`src/rtl/mem_mmu_ptw_if.sv`:
```
// mem_mmu_ptw_if: request/response handshake and page-table read port of the MMU walker.
// master = requester and page-table memory side, slave = mem_mmu_ptw.
interface mem_mmu_ptw_if;
    logic        req_valid;
    logic        req_ready;
    logic [31:0] req_vaddr;
    logic        req_write;
    logic [1:0]  priv_mode;
    logic [31:0] satp;
    logic        sfence;
    logic        rsp_valid;
    logic [31:0] rsp_paddr;
    logic        rsp_fault;
    logic        ptw_rd_en;
    logic [31:0] ptw_rd_addr;
    logic [31:0] ptw_rd_data;

    modport master (
        output req_valid, req_vaddr, req_write, priv_mode, satp, sfence, ptw_rd_data,
        input  req_ready, rsp_valid, rsp_paddr, rsp_fault, ptw_rd_en, ptw_rd_addr
    );

    modport slave (
        input  req_valid, req_vaddr, req_write, priv_mode, satp, sfence, ptw_rd_data,
        output req_ready, rsp_valid, rsp_paddr, rsp_fault, ptw_rd_en, ptw_rd_addr
    );
endinterface

```
`src/rtl/mem_mmu_ptw.sv`:
```
// mem_mmu_ptw: two-level page-table walker with an optional fully-associative TLB.
// Define MMU_TLB_EN to build the TLB; without it every translated access walks.
module mem_mmu_ptw #(
    parameter int TLB_ENTRIES = 4
) (
    input logic          clk,
    input logic          rstn,
    mem_mmu_ptw_if.slave bus
);
    typedef enum logic [2:0] {IDLE, L1_RD, L1_CHK, L2_RD, L2_CHK, DONE} state_t;

    state_t      state, state_nx;
    logic [31:0] vaddr_q, paddr_q, rd_addr_q, pte;
    logic        wr_q, fault_q, fill_q, w_q, sf_q;
    logic        accept, bypass, hit, hit_w, hit_fault, do_fill;
    logic [19:0] hit_ppn;
    logic        pte_v, pte_r, pte_w, pte_x, pte_bad, pte_leaf, sp_fault, l2_fault;
    logic        unused_bits;

    assign pte                              = bus.ptw_rd_data;
    assign {pte_x, pte_w, pte_r, pte_v}     = pte[3:0];
    assign pte_bad   = !pte_v || (!pte_r && pte_w);
    assign pte_leaf  = pte_r || pte_x;
    assign sp_fault  = wr_q && !pte_w;
    assign l2_fault  = pte_bad || !pte_leaf || (wr_q && !pte_w);
    assign accept    = bus.req_valid && bus.req_ready;
    assign bypass    = bus.priv_mode == 2'b11 || !bus.satp[31];
    assign hit_fault = bus.req_write && !hit_w;
    // A fill is dropped if sfence was seen anywhere in the walk, including the DONE cycle itself.
    assign do_fill   = state == DONE && fill_q && !sf_q && !bus.sfence;
    assign unused_bits = ^{bus.satp[30:20], pte[31:30], pte[9:4]};

    always_ff @(posedge clk or negedge rstn)
        if (!rstn) state <= IDLE;
        else       state <= state_nx;

    always_comb begin
        state_nx = state;
        case (state)
            IDLE:    state_nx = !accept ? IDLE : (bypass || hit) ? DONE : L1_RD;
            L1_RD:   state_nx = L1_CHK;
            L1_CHK:  state_nx = (pte_bad || pte_leaf) ? DONE : L2_RD;
            L2_RD:   state_nx = L2_CHK;
            L2_CHK:  state_nx = DONE;
            default: state_nx = IDLE;
        endcase
    end

    always_comb begin
        bus.req_ready   = state == IDLE;
        bus.ptw_rd_en   = state == L1_RD || state == L2_RD;
        bus.rsp_valid   = state == DONE;
        bus.rsp_paddr   = paddr_q;
        bus.rsp_fault   = fault_q;
        bus.ptw_rd_addr = rd_addr_q;
    end

    always_ff @(posedge clk or negedge rstn)
        if (!rstn) begin
            vaddr_q   <= '0;
            wr_q      <= 1'b0;
            paddr_q   <= '0;
            fault_q   <= 1'b0;
            rd_addr_q <= '0;
            fill_q    <= 1'b0;
            w_q       <= 1'b0;
            sf_q      <= 1'b0;
        end else begin
            sf_q <= accept ? bus.sfence : sf_q || bus.sfence;
            if (accept) begin
                vaddr_q <= bus.req_vaddr;
                wr_q    <= bus.req_write;
                fill_q  <= 1'b0;
                fault_q <= !bypass && hit && hit_fault;
                paddr_q <= bypass ? bus.req_vaddr :
                           (hit && !hit_fault) ? {hit_ppn, bus.req_vaddr[11:0]} : '0;
                if (!bypass && !hit) rd_addr_q <= {bus.satp[19:0], bus.req_vaddr[31:22], 2'b00};
            end else if (state == L1_CHK) begin
                fault_q   <= pte_bad || (pte_leaf && sp_fault);
                paddr_q   <= (pte_bad || sp_fault) ? '0 : {pte[29:20], vaddr_q[21:0]};
                rd_addr_q <= {pte[29:10], vaddr_q[21:12], 2'b00};
            end else if (state == L2_CHK) begin
                fault_q <= l2_fault;
                paddr_q <= l2_fault ? '0 : {pte[29:10], vaddr_q[11:0]};
                fill_q  <= !l2_fault;
                w_q     <= pte_w;
            end
        end

`ifdef MMU_TLB_EN
    localparam int IW = $clog2(TLB_ENTRIES);

    logic [TLB_ENTRIES-1:0] tlb_v, tlb_w;
    logic [19:0]            tlb_tag [TLB_ENTRIES];
    logic [19:0]            tlb_ppn [TLB_ENTRIES];
    logic [IW-1:0]          rr, fill_idx;
    logic                   any_free;

    always_comb begin
        hit     = 1'b0;
        hit_ppn = '0;
        hit_w   = 1'b0;
        for (int i = TLB_ENTRIES - 1; i >= 0; i--)
            if (tlb_v[i] && tlb_tag[i] == bus.req_vaddr[31:12]) begin
                hit     = 1'b1;
                hit_ppn = tlb_ppn[i];
                hit_w   = tlb_w[i];
            end
    end

    // Lowest free slot wins; the round-robin pointer is used only when the TLB is full.
    always_comb begin
        any_free = 1'b0;
        fill_idx = rr;
        for (int i = TLB_ENTRIES - 1; i >= 0; i--)
            if (!tlb_v[i]) begin
                any_free = 1'b1;
                fill_idx = IW'(i);
            end
    end

    always_ff @(posedge clk or negedge rstn)
        if (!rstn) begin
            tlb_v <= '0;
            rr    <= '0;
        end else if (bus.sfence) begin
            tlb_v <= '0;
        end else if (do_fill) begin
            tlb_v[fill_idx] <= 1'b1;
            if (!any_free) rr <= rr + 1'b1;
        end

    always_ff @(posedge clk)
        if (do_fill) begin
            tlb_tag[fill_idx] <= vaddr_q[31:12];
            tlb_ppn[fill_idx] <= paddr_q[31:12];
            tlb_w[fill_idx]   <= w_q;
        end
`else
    logic unused_cfg;

    assign hit        = 1'b0;
    assign hit_ppn    = '0;
    assign hit_w      = 1'b0;
    assign unused_cfg = ^{vaddr_q[31:22], w_q, do_fill, TLB_ENTRIES};
`endif
endmodule
```
`src/flat_wrapper.sv`:
```
// flat-port wrapper written by rule: the top's interface ports become plain ports
module mem_mmu_ptw_flat 
#(
    parameter int TLB_ENTRIES = 4
)
  (clk, rstn, bus_req_valid, bus_req_vaddr, bus_req_write, bus_priv_mode, bus_satp, bus_sfence, bus_ptw_rd_data, bus_req_ready, bus_rsp_valid, bus_rsp_paddr, bus_rsp_fault, bus_ptw_rd_en, bus_ptw_rd_addr);
  mem_mmu_ptw_if bus_i ();
  input logic clk;
  input logic rstn;
  input wire logic [$bits(bus_i.req_valid)-1:0] bus_req_valid;
  input wire logic [$bits(bus_i.req_vaddr)-1:0] bus_req_vaddr;
  input wire logic [$bits(bus_i.req_write)-1:0] bus_req_write;
  input wire logic [$bits(bus_i.priv_mode)-1:0] bus_priv_mode;
  input wire logic [$bits(bus_i.satp)-1:0] bus_satp;
  input wire logic [$bits(bus_i.sfence)-1:0] bus_sfence;
  input wire logic [$bits(bus_i.ptw_rd_data)-1:0] bus_ptw_rd_data;
  output wire logic [$bits(bus_i.req_ready)-1:0] bus_req_ready;
  output wire logic [$bits(bus_i.rsp_valid)-1:0] bus_rsp_valid;
  output wire logic [$bits(bus_i.rsp_paddr)-1:0] bus_rsp_paddr;
  output wire logic [$bits(bus_i.rsp_fault)-1:0] bus_rsp_fault;
  output wire logic [$bits(bus_i.ptw_rd_en)-1:0] bus_ptw_rd_en;
  output wire logic [$bits(bus_i.ptw_rd_addr)-1:0] bus_ptw_rd_addr;
  assign bus_i.req_valid = bus_req_valid;
  assign bus_i.req_vaddr = bus_req_vaddr;
  assign bus_i.req_write = bus_req_write;
  assign bus_i.priv_mode = bus_priv_mode;
  assign bus_i.satp = bus_satp;
  assign bus_i.sfence = bus_sfence;
  assign bus_i.ptw_rd_data = bus_ptw_rd_data;
  assign bus_req_ready = bus_i.req_ready;
  assign bus_rsp_valid = bus_i.rsp_valid;
  assign bus_rsp_paddr = bus_i.rsp_paddr;
  assign bus_rsp_fault = bus_i.rsp_fault;
  assign bus_ptw_rd_en = bus_i.ptw_rd_en;
  assign bus_ptw_rd_addr = bus_i.ptw_rd_addr;
  mem_mmu_ptw #(.TLB_ENTRIES(TLB_ENTRIES)) u_core (.clk(clk), .rstn(rstn), .bus(bus_i));
endmodule
```
`config.mk`:
```
export PLATFORM = ihp-sg13g2
export DESIGN_NAME = mem_mmu_ptw_flat
export DESIGN_NICKNAME = d
export VERILOG_FILES = /design/src/rtl/mem_mmu_ptw_if.sv /design/src/rtl/mem_mmu_ptw.sv /design/src/flat_wrapper.sv
export SDC_FILE = /design/constraint.sdc
export NUM_CORES = 1
export LEC_CHECK = 0
export BUFFER_PORTS_ARGS = -buffer_cell sg13g2_buf_4
export CORE_AREA = 25 25 168 129
export CTS_BUF_LIST = sg13g2_buf_4 sg13g2_buf_8
export DETAILED_ROUTE_END_ITERATION = 6
export DIE_AREA = 0 0 193 154
export GPL_TIMING_DRIVEN = 0
export PLACE_DENSITY_LB_ADDON = 0.1
export SLEW_MARGIN = 20
export SYNTH_ARGS = -nofsm -noshare
export SYNTH_HDL_FRONTEND = slang
export SYNTH_SLANG_ARGS = --single-unit
```
`constraint.sdc`:
```
create_clock -name clk -period 2.6 [get_ports clk]
set_input_delay 0.13 -clock clk [delete_from_list [all_inputs] [get_ports clk]]
set_output_delay 0.13 -clock clk [all_outputs]
set_load 0.03 [all_outputs]
```
`ihp-sg13g2_excerpts/config.mk`:
```
# Excerpt of ihp-sg13g2/config.mk
# A value set with ?= is a default, which the design's own settings replace.
export DONT_USE_CELLS += \
sg13g2_lgcp_1 \
sg13g2_sighold \
sg13g2_slgcp_1 \
sg13g2_dfrbp_2
export CORE_MARGIN ?= 17.5
export PLACE_DENSITY ?= 0.65
export MIN_ROUTING_LAYER    ?= Metal2
export MAX_ROUTING_LAYER    ?= Metal5
```
`ihp-sg13g2_excerpts/tech.lef`:
```
# Excerpt of ihp-sg13g2/lef/sg13g2_tech.lef
LAYER Metal2
  TYPE ROUTING ;
  DIRECTION VERTICAL ;
  PITCH 0.48 ;
  WIDTH 0.20 ;
END Metal2
LAYER Metal3
  TYPE ROUTING ;
  DIRECTION HORIZONTAL ;
  PITCH 0.42 ;
  WIDTH 0.20 ;
END Metal3
LAYER Metal4
  TYPE ROUTING ;
  DIRECTION VERTICAL ;
  PITCH 0.48 ;
  WIDTH 0.20 ;
END Metal4
LAYER Metal5
  TYPE ROUTING ;
  DIRECTION HORIZONTAL ;
  PITCH 0.42 ;
  WIDTH 0.20 ;
END Metal5
# Excerpt of ihp-sg13g2/lef/sg13g2_stdcell.lef
SITE CoreSite
  CLASS CORE ;
  SIZE 0.48 BY 3.78 ;
END CoreSite
```
`ihp-sg13g2_excerpts/setRC.tcl`:
```
# Excerpt of ihp-sg13g2/setRC.tcl
# Resistance in kohm and capacitance in pF, per um of wire. Final timing uses extracted values instead.
set_layer_rc -layer Metal2 -resistance 2.53519E-03 -capacitance 1.69121E-04
set_layer_rc -layer Metal3 -resistance 1.54329E-03 -capacitance 1.82832E-04
set_layer_rc -layer Metal4 -resistance 6.31424E-04 -capacitance 1.66454E-04
set_layer_rc -layer Metal5 -resistance 6.84051E-04 -capacitance 8.57431E-05
set_wire_rc -signal -resistance 2.07259E-03 -capacitance 1.73072E-04
set_wire_rc -clock -resistance 2.48603E-03 -capacitance 1.44812E-04
```
`ihp-sg13g2_excerpts/cells.lib`:
```
/* Excerpt of the cell library that the flow read, with its values unchanged. It holds, for a
   selection of cell families, the type with the most instances after synthesis. Some cells of the
   worst setup path after layout are included. Some of that path's arcs have their delay table, with
   only the index points near the path's slews and loads. Where several tables fit an arc's edges,
   the slowest sets its delay; tables that set no delay on this path are left out. Further tables
   are examples, with their first few index points only. Everything else is left out. */
/* ihp-sg13g2/lib/sg13g2_stdcell_typ_1p20V_25C.lib */
library (sg13g2_stdcell_typ_1p20V_25C) {
  delay_model : table_lookup;
  capacitive_load_unit (1,pf);
  leakage_power_unit : "1pW";
  time_unit : "1ns";
  voltage_unit : "1V";
  nom_temperature : 25;
  nom_voltage : 1.2;
  operating_conditions (sg13g2_stdcell_typ_1p20V_25C) {
    process : 1;
    temperature : 25;
    voltage : 1.2;
  }
  lu_table_template (TIMING_DELAY_7x7ds1) {
    variable_1 : input_net_transition;
    variable_2 : total_output_net_capacitance;
  }
  power_lut_template (passive_POWER_7x1ds1) {
    variable_1 : input_transition_time;
  }
  cell (sg13g2_a22oi_1) {
    area : 10.8486;
    cell_leakage_power : 138.865;
    pin (Y) {
      direction : "output";
      function : "!((A1*A2)+(B1*B2))";
      max_capacitance : 0.3;
      timing () {
        related_pin : "B1";
        timing_sense : negative_unate;
        timing_type : combinational;
        when : "(A1 * !A2)";
        cell_rise (TIMING_DELAY_7x7ds1) {
          index_1 ("0.0966, 0.174, 0.3294");
          index_2 ("0.001, 0.0234");
          values ( \
            "0.0875936, 0.225227", \
            "0.108453, 0.259634", \
            "0.1374, 0.321113" \
          );
        }
      }
    }
    pin (A1) {
      direction : "input";
      capacitance : 0.00310361;
      rise_capacitance : 0.00308057;
      fall_capacitance : 0.00312665;
    }
    pin (A2) {
      direction : "input";
      capacitance : 0.00309569;
      rise_capacitance : 0.00314706;
      fall_capacitance : 0.00304433;
    }
    pin (B1) {
      direction : "input";
      capacitance : 0.00303787;
      rise_capacitance : 0.00317505;
      fall_capacitance : 0.0029007;
    }
    pin (B2) {
      direction : "input";
      capacitance : 0.00301539;
      rise_capacitance : 0.00307879;
      fall_capacitance : 0.002952;
    }
  }
  cell (sg13g2_buf_1) {
    area : 7.2576;
    pin (X) {
      direction : "output";
      function : "A";
      max_capacitance : 0.3;
      timing () {
        related_pin : "A";
        timing_sense : positive_unate;
        timing_type : combinational;
        cell_rise (TIMING_DELAY_7x7ds1) {
          index_1 ("0.0186, 0.0966");
          index_2 ("0.001, 0.0234, 0.039, 0.0648");
          values ( \
            "0.0497009, 0.115315, 0.158891, 0.230819", \
            "0.0829743, 0.149228, 0.192875, 0.26469" \
          );
        }
      }
    }
    pin (A) {
      direction : "input";
      capacitance : 0.00226339;
      rise_capacitance : 0.00229273;
      fall_capacitance : 0.00223405;
    }
  }
  cell (sg13g2_dfrbpq_1) {
    area : 48.9888;
    cell_leakage_power : 510.516;
    pin (Q) {
      direction : "output";
      function : "IQ";
      max_capacitance : 0.3;
      timing () {
        related_pin : "CLK";
        timing_sense : non_unate;
        timing_type : rising_edge;
        cell_rise (TIMING_DELAY_7x7ds1) {
          index_1 ("0.0186, 0.0966, 0.174");
          index_2 ("0.001, 0.0234");
          values ( \
            "0.156312, 0.221556", \
            "0.193883, 0.259702", \
            "0.219552, 0.28525" \
          );
        }
      }
    }
    pin (CLK) {
      direction : "input";
      capacitance : 0.00276968;
      rise_capacitance : 0.00296935;
      fall_capacitance : 0.00253673;
      internal_power () {
        rise_power (passive_POWER_7x1ds1) {
          index_1 ("0.0186, 0.0966");
          values ( \
            "0.0110468, 0.0106605" \
          );
        }
      }
    }
    pin (D) {
      direction : "input";
      capacitance : 0.00141962;
      rise_capacitance : 0.00140953;
      fall_capacitance : 0.00142972;
    }
    pin (RESET_B) {
      direction : "input";
      capacitance : 0.00508666;
      rise_capacitance : 0.00509659;
      fall_capacitance : 0.00507838;
    }
    ff (IQ,IQN) {
      clear : "RESET_B'";
      clocked_on : "CLK";
      next_state : "D";
    }
  }
  cell (sg13g2_inv_1) {
    area : 5.4432;
    cell_leakage_power : 63.0032;
    pin (Y) {
      direction : "output";
      function : "!(A)";
      max_capacitance : 0.3;
    }
    pin (A) {
      direction : "input";
      capacitance : 0.00286745;
      rise_capacitance : 0.0029192;
      fall_capacitance : 0.00281571;
    }
  }
  cell (sg13g2_mux2_1) {
    area : 18.144;
    cell_leakage_power : 246.339;
    pin (X) {
      direction : "output";
      function : "(!S*A0)+(S*A1)";
      max_capacitance : 0.3;
    }
    pin (A0) {
      direction : "input";
      capacitance : 0.00278055;
      rise_capacitance : 0.00282301;
      fall_capacitance : 0.00273808;
    }
    pin (A1) {
      direction : "input";
      capacitance : 0.00288461;
      rise_capacitance : 0.0029269;
      fall_capacitance : 0.00284232;
    }
    pin (S) {
      direction : "input";
      capacitance : 0.00505031;
      rise_capacitance : 0.00509659;
      fall_capacitance : 0.00500403;
    }
  }
  cell (sg13g2_nand2_2) {
    area : 10.8864;
    pin (Y) {
      direction : "output";
      function : "!(A*B)";
      max_capacitance : 0.6;
      timing () {
        related_pin : "B";
        timing_sense : negative_unate;
        timing_type : combinational;
        cell_rise (TIMING_DELAY_7x7ds1) {
          index_1 ("0.0186, 0.0966");
          index_2 ("0.001, 0.0468");
          values ( \
            "0.0246127, 0.0903247", \
            "0.0487727, 0.133504" \
          );
        }
      }
    }
    pin (A) {
      direction : "input";
      capacitance : 0.00559162;
      rise_capacitance : 0.00568422;
      fall_capacitance : 0.00549903;
    }
    pin (B) {
      direction : "input";
      capacitance : 0.00571313;
      rise_capacitance : 0.00595231;
      fall_capacitance : 0.00547395;
    }
  }
  cell (sg13g2_nand3_1) {
    area : 9.072;
    cell_leakage_power : 87.1848;
    pin (Y) {
      direction : "output";
      function : "!(A*B*C)";
      max_capacitance : 0.3;
    }
    pin (A) {
      direction : "input";
      capacitance : 0.00287977;
      rise_capacitance : 0.00291574;
      fall_capacitance : 0.0028438;
    }
    pin (B) {
      direction : "input";
      capacitance : 0.00300949;
      rise_capacitance : 0.00311491;
      fall_capacitance : 0.00290407;
    }
    pin (C) {
      direction : "input";
      capacitance : 0.00297917;
      rise_capacitance : 0.00310025;
      fall_capacitance : 0.00285809;
    }
  }
}
```
== Word-level counts from Yosys, hierarchy flattened ==
Index checks and enable logic that the tools add are counted.

* Input port bits: 103
* Register bits after elaboration: 91
* Word-level logic and storage cells: 51
* Output and inout bits: 68

* Equal/unequal tests: 7
* Mux-type cells: 16
* Reductions and logical operators: 22

{| class="wikitable"
|+ Operators by type and width
! operator !! count
|-
| two-way mux 32 bit || 9
|-
| case mux 3 bit (5 select lines) || 1
|-
| logical OR 1 bit || 9
|-
| two-way mux 3 bit || 3
|-
| equality test 3 x 2 -> 1 bit (second input constant) || 2
|-
| equality test 3 bit (second input constant) || 2
|-
| zero test 1 bit || 5
|-
| logical AND 1 bit || 4
|-
| equality test 3 x 1 -> 1 bit (second input constant) || 1
|-
| zero test 3 bit || 1
|-
| two-way mux 1 bit || 3
|-
| nonzero test 3 bit || 1
|-
| equality test 2 bit (second input constant) || 1
|-
| != test 2 bit (second input constant) || 1
|-
| AND reduction 2 bit || 1
|-
| nonzero test 2 bit || 1
|}

== Logic depth before layout (Yosys ltp) ==
* Word-level depth: 9
* Gate-level depth with buffers: 6
* Mapped depth without buffers: 5

== Worst setup path before layout ==
No wires, ideal clock.

* Path type: flip-flop to flip-flop
* Start point: register u_core.state[1]
* End point: register u_core.paddr_q[0], in the netlist u_core.bus.rsp_paddr[0]
* Period minus slack after synthesis: 1.136 ns
* Setup slack: 1.464 ns
* Arrival time: 1.007 ns
* Path buffers: 1
* Stages on the path, launching flop included: 7
* Library setup time: 0.128 ns
* Required time: 2.472 ns
* Cell sequence: dfrbpq_1 -> nor3_2 -> nand2_2 -> nor2_2 -> buf_1 -> a21oi_1 -> a22oi_1

* Cells in the longest elaborated chain, start to end: 3
* Elaborated cells on any way between the ends: 7
* Classes of those cells: 2 x eq/ne; 2 x mux; 3 x reduce/logical

{| class="wikitable"
|+ Ends and longest elaborated chain
! item !! line !! text
|-
| start: declaration || mem_mmu_ptw.sv:12 || <nowiki>state_t state, state_nx;</nowiki>
|-
| start signal: assignment || mem_mmu_ptw.sv:35 || <nowiki>else state <= state_nx;</nowiki>
|-
| zero test 3 bit * || mem_mmu_ptw.sv:50 || <nowiki>bus.req_ready = state == IDLE;</nowiki>
|-
| via bus_req_ready || flat_wrapper.sv:17 || <nowiki>output wire logic [$bits(bus_i.req_ready)-1:0] bus_req_ready;</nowiki>
|-
| logical AND 1 bit * || mem_mmu_ptw.sv:26 || <nowiki>assign accept = bus.req_valid && bus.req_ready;</nowiki>
|-
| nonzero test 3 bit (no line) / two-way mux 32 bit (equally long branches) || n/a ||
|-
| end signal: assignment || mem_mmu_ptw.sv:75 || <nowiki>paddr_q <= bypass ? bus.req_vaddr :</nowiki>
|-
| end signal: assignment || mem_mmu_ptw.sv:80 || <nowiki>paddr_q <= (pte_bad || sp_fault) ? '0 : {pte[29:20], vaddr_q[21:0]};</nowiki>
|-
| end signal: assignment || mem_mmu_ptw.sv:84 || <nowiki>paddr_q <= l2_fault ? '0 : {pte[29:10], vaddr_q[11:0]};</nowiki>
|-
| end: declaration || mem_mmu_ptw.sv:13 || <nowiki>logic [31:0] vaddr_q, paddr_q, rd_addr_q, pte;</nowiki>
|}

Mark *: on every way through the listed nets, which the timed path passes. The rest lies on a longest branch.
A chain may end at the register's enable or synchronous reset.

== Final worst setup path ==
* Start point: register u_core.state[0]
* End point: register u_core.paddr_q[9], in the netlist u_core.bus.rsp_paddr[9]

* Cells in the longest elaborated chain, start to end: 3
* Elaborated cells on any way between the ends: 7
* Classes of those cells: 2 x eq/ne; 2 x mux; 3 x reduce/logical

{| class="wikitable"
|+ Ends and longest elaborated chain
! item !! line
|-
| equality test 3 x 2 -> 1 bit / zero test 3 bit (equally long branches) || mem_mmu_ptw.sv:78, mem_mmu_ptw.sv:50
|-
| two-way mux 32 bit / logical AND 1 bit (equally long branches) || mem_mmu_ptw.sv:78, mem_mmu_ptw.sv:26
|-
| two-way mux 32 bit / nonzero test 3 bit (equally long branches) || n/a
|}

Several ways; a longest one is shown, not always the timed one.

== The excerpt's cells in the synthesized netlist ==
{| class="wikitable"
|+ Instances and area
! cell !! count !! area (um^2)
|-
| dfrbpq_1 || 89 || 4360.0
|-
| mux2_1 || 83 || 1506.0
|-
| a22oi_1 || 42 || 455.6
|-
| inv_1 || 24 || 130.6
|-
| nand3_1 || 23 || 208.7
|-
| buf_1 || 14 || 101.6
|-
| nand2_2 || 1 || 10.9
|-
| types not in the excerpt (15) || 74 || 671.3
|-
| all cells || 350 || 7444.7
|}

== Cell delays on the worst setup path of the routed design ==
Extracted parasitics: loads include the wires, and delays are computed at the effective capacitance, not at the whole load.

* Path type: flip-flop to flip-flop
* Launch clock arrival: 0.2264 ns

{| class="wikitable"
|+ Arc by arc
! cell !! arc !! edges !! input wire delay (ns) !! input slew (ns) !! fanout !! load capacitance (pF) !! arc delay (ns)
|-
| dfrbpq_1 || CLK->Q || rise->rise || 0.0000 || 0.0317 || 2 || 0.0093 || 0.1869
|-
| buf_1 || A->X || rise->rise || 0.0001 || 0.0475 || 8 || 0.0376 || 0.1672
|-
| nor3_2 || C->Y || rise->fall || 0.0004 || 0.1585 || 2 || 0.0123 || 0.0761
|-
| nand2_2 || B->Y || fall->rise || 0.0001 || 0.0561 || 5 || 0.0253 || 0.0758
|-
| buf_2 || A->X || rise->rise || 0.0004 || 0.0680 || 3 || 0.0246 || 0.1159
|-
| buf_1 || A->X || rise->rise || 0.0002 || 0.0608 || 8 || 0.0542 || 0.2189
|-
| buf_2 || A->X || rise->rise || 0.0006 || 0.2249 || 3 || 0.0199 || 0.1597
|-
| buf_1 || A->X || rise->rise || 0.0002 || 0.0567 || 8 || 0.0480 || 0.1998
|-
| nand3_1 || B->Y || rise->fall || 0.0012 || 0.2001 || 1 || 0.0077 || 0.1490
|-
| a22oi_1 || B1->Y || fall->rise || 0.0002 || 0.1037 || 1 || 0.0047 || 0.1122
|}

* Arrival time: 1.6913 ns
* Required time: 2.6920 ns
* Setup slack: 1.0007 ns

==> out/results.txt <==
Syn-to-layout area delta: 38.8%
Post-synth top cells: dfrbpq_1 (89), mux2_1 (83), a22oi_1 (42)
Setup TNS Final: 0 ns
Post-Syn Instances: 350
Vias in the first global route: 3,889
First-pass GRT wire length: 29,900 um
Cell Area, Synth: 7450 um^2
Clock root cell: buf_8
Total Power: 0.00644 W
Die H: 154 um
Wire length on Metal2: 10,100 um
Final setup fails: 0
Worst path slowest cell: buf_1
Die width: 193 um
RSZ-0062 raised after global routing: false
Max H-tree Level: 4
Synth top area cells: dfrbpq_1 (59%), mux2_1 (20%), a22oi_1 (6.1%)
Metal4 routed WL: 359 um
Syn. warnings: 1
Hold path startpoint: bus_ptw_rd_data[26]
Synth area leader: dfrbpq_1
Layout cell share with drive strength beyond 1: 0.319
Clock Skews: 0.00401 ns
Largest net degree at the start of global routing: 17
Vias: 3,389
DR DRC count: 0
Worst slew pin tran: 0.301 ns
Crit Path Class: reg -> reg
Pins over their fanout limit: 1
Initial antenna violation count: 0
Hold path cells: 3
TritonRoute pass-1 iters: 4
Final Slew Violations: 0
Area share of the largest cell type after synthesis: 0.586
Avg Synthesized Cell Area: 21.3 um^2
Port Buf Inserts: 148
Worst Setup Start Kind: register
Post-layout minimum cycle time: 1.60 ns
Failing checks: max-fanout violations
All-Layer GR Usage: 0.0934
Total congestion overflow: 0
Row cnt: 27
Worst hold-check path type: in -> reg
Initial Util: 0.512
Reg2Reg Setup Slack: 1.00 ns
Reg area: 4360 um^2
Max Root-Sink Buffers: 2
Half-perimeter wire length after placement: 16,700 um
Cts hold-fix bufs: 0
CP max stage delay: 0.22 ns
Req. time, crit path: 2.69 ns
CTS tree: done
Worst path most repeated cell: buf_1
Achievable clock frequency: 0.625 GHz
Slew HR: 0.880
Fin nets: 662
Filler Cell Count: 656
Worst EP arrival: 1.69 ns
Mean routed wirelength per cell: 35.7 um
Diodes inserted: 0
Sequential cell area fraction in the yosys report: 0.586
Post-DRT Antenna Nets: 0
Final Hold Fails: 0
Netlist cell types: 22
Power Dens Cells: 622 nW/um^2
Status: finished, violations left
Ys flop type: dfrbpq_1
Final wirelength: 20,200 um
First DRT Iteration DRCs: 212
# clock sinks: 89
Well tap count: 0
Number of synthesized register bits: 89
Setup Buffers After CTS: 0
I/O pin cnt: 171
Post-cts resize count: 0
Leakage: 350 nW
Worst reg2reg path startpoint: u_core.state[0]
Clock transition at path regs: 0.03 ns
Area of the multi-input gates: 2760 um^2
Count leader, synth: dfrbpq_1
Max cap viols: 0
Metal3 routed WL: 9660 um
Final worst path period share: 0.615
RePlAce Congestion: 0.560
CORE AREA: 14,500 um^2
Hold EP: u_core.bus.rsp_paddr[28]
DIE AREA: 29,700 um^2
Detailed-route vias per instance: 6.01
Clock latency on the worst-skew pair: 0.23 ns
Worst Reg2Reg Path Length in Cells: 9
CTS Buf Count: 17
Crit-path max FO: 8
Top cell family by delay on the critical path: buffers and inverters
IR drop worst, VDD: 5820 uV
Crit path cell chain: buf_1, nor3_2, nand2_2, buf_2, buf_1, buf_2, buf_1, nand3_1, a22oi_1
Worst path bufs/invs: 5
R2r endpoint: u_core.bus.rsp_paddr[9]
Crit end category: register
==> how the worst max path moves through the flow <==
stage,startpoint,endpoint,slack (ns),depth (start not counted)
after floorplan,u_core.state[1],u_core.bus.rsp_paddr[0],1.46,6
after global placement,u_core.state[1],u_core.bus.rsp_paddr[5],1.35,5
after detailed placement,u_core.state[0],u_core.bus.rsp_paddr[9],0.98,9
after CTS,u_core.state[0],u_core.bus.rsp_paddr[9],0.97,9
after global routing,u_core.state[0],u_core.bus.rsp_paddr[9],0.83,9
final,u_core.state[0],u_core.bus.rsp_paddr[9],1.00,9
==> stage by stage <==
stage                     setup slack, ns  hold slack (ns)   util  area, um^2  instances
final                                1.00           0.0782  0.711       10300        564
after CTS                           0.971           0.0647  0.711       10300        564
after global placement               1.35            0.280  0.660        9600        499
after detailed placement            0.980            0.292  0.680        9900        540
after global routing                0.828           0.0628  0.711       10300        564
after floorplan                      1.46            0.227      -        7450        351
==> state kept, by name (all words and copies together) (netlist names) <==
name,count
u_core.bus.ptw_rd_addr,30
u_core.bus.rsp_fault,1
u_core.bus.rsp_paddr,32
u_core.state,3
u_core.vaddr_q,22
u_core.wr_q,1
==> final cells by class <==
cell class                 instances  area share
buffer                            24      0.0186
clock inverter                     7     0.00369
clock buffer                      17      0.0388
multi-input combinational        212       0.267
timing repair buffer             189       0.237
sequential                        89       0.422
tie                                2     0.00140
inverter                          24      0.0126
==> where the power goes <==
part	switching, W	internal, W
Clock	0.000355	0.000484
Combinational	0.00130	0.00123
Sequential	0.000251	0.00282
==> metal layers <==
layer,track usage,share of wire,vias up
Metal5,0,0.0015,-
Metal4,0,0.018,2
Metal3,0.159,0.48,59
Metal2,0.221,0.50,1578
Metal1,-,-,1750
==> worst reg2reg max path, stage by stage, from the launching register on <==
cell and delay, ns:
dfrbpq_1 0.19, buf_1 0.17, nor3_2 0.08, nand2_2 0.08, buf_2 0.12, buf_1 0.22
buf_2 0.16, buf_1 0.20, nand3_1 0.15, a22oi_1 0.11
==> cells by family (layout without fill, tap and decap cells) <==
logic type      count (synthesis)  count (layout)  synth area share
flops                          89              89             0.586
simple gates                   55              55            0.0658
compound gates                 74              74             0.102
other cells                     1               2          0.000975
buf+inv                        48             261            0.0434
mux                            83              83             0.202
==> placed cells by master, fill, tap and decap left out <==
| cell type | instances |
|---|---|
| a21o_1 | 2 |
| buf_4 | 148 |
| inv_1 | 31 |
| nand4_1 | 1 |
| nand2_1 | 11 |
| nand2b_1 | 3 |
| a21oi_1 | 27 |
| nor2_1 | 5 |
| tielo | 2 |
| a22oi_1 | 42 |
| mux2_1 | 83 |
| nor2_2 | 1 |
| a21oi_2 | 1 |
| nand3_1 | 23 |
| o21ai_1 | 2 |
| nor3_2 | 2 |
| nor3_1 | 2 |
| nand2_2 | 1 |
| buf_2 | 10 |
| and2_1 | 2 |
| nor2b_1 | 4 |
| buf_1 | 55 |
| buf_8 | 17 |
| dfrbpq_1 | 89 |
No activity file was read; power rests on OpenSTA's default activity.
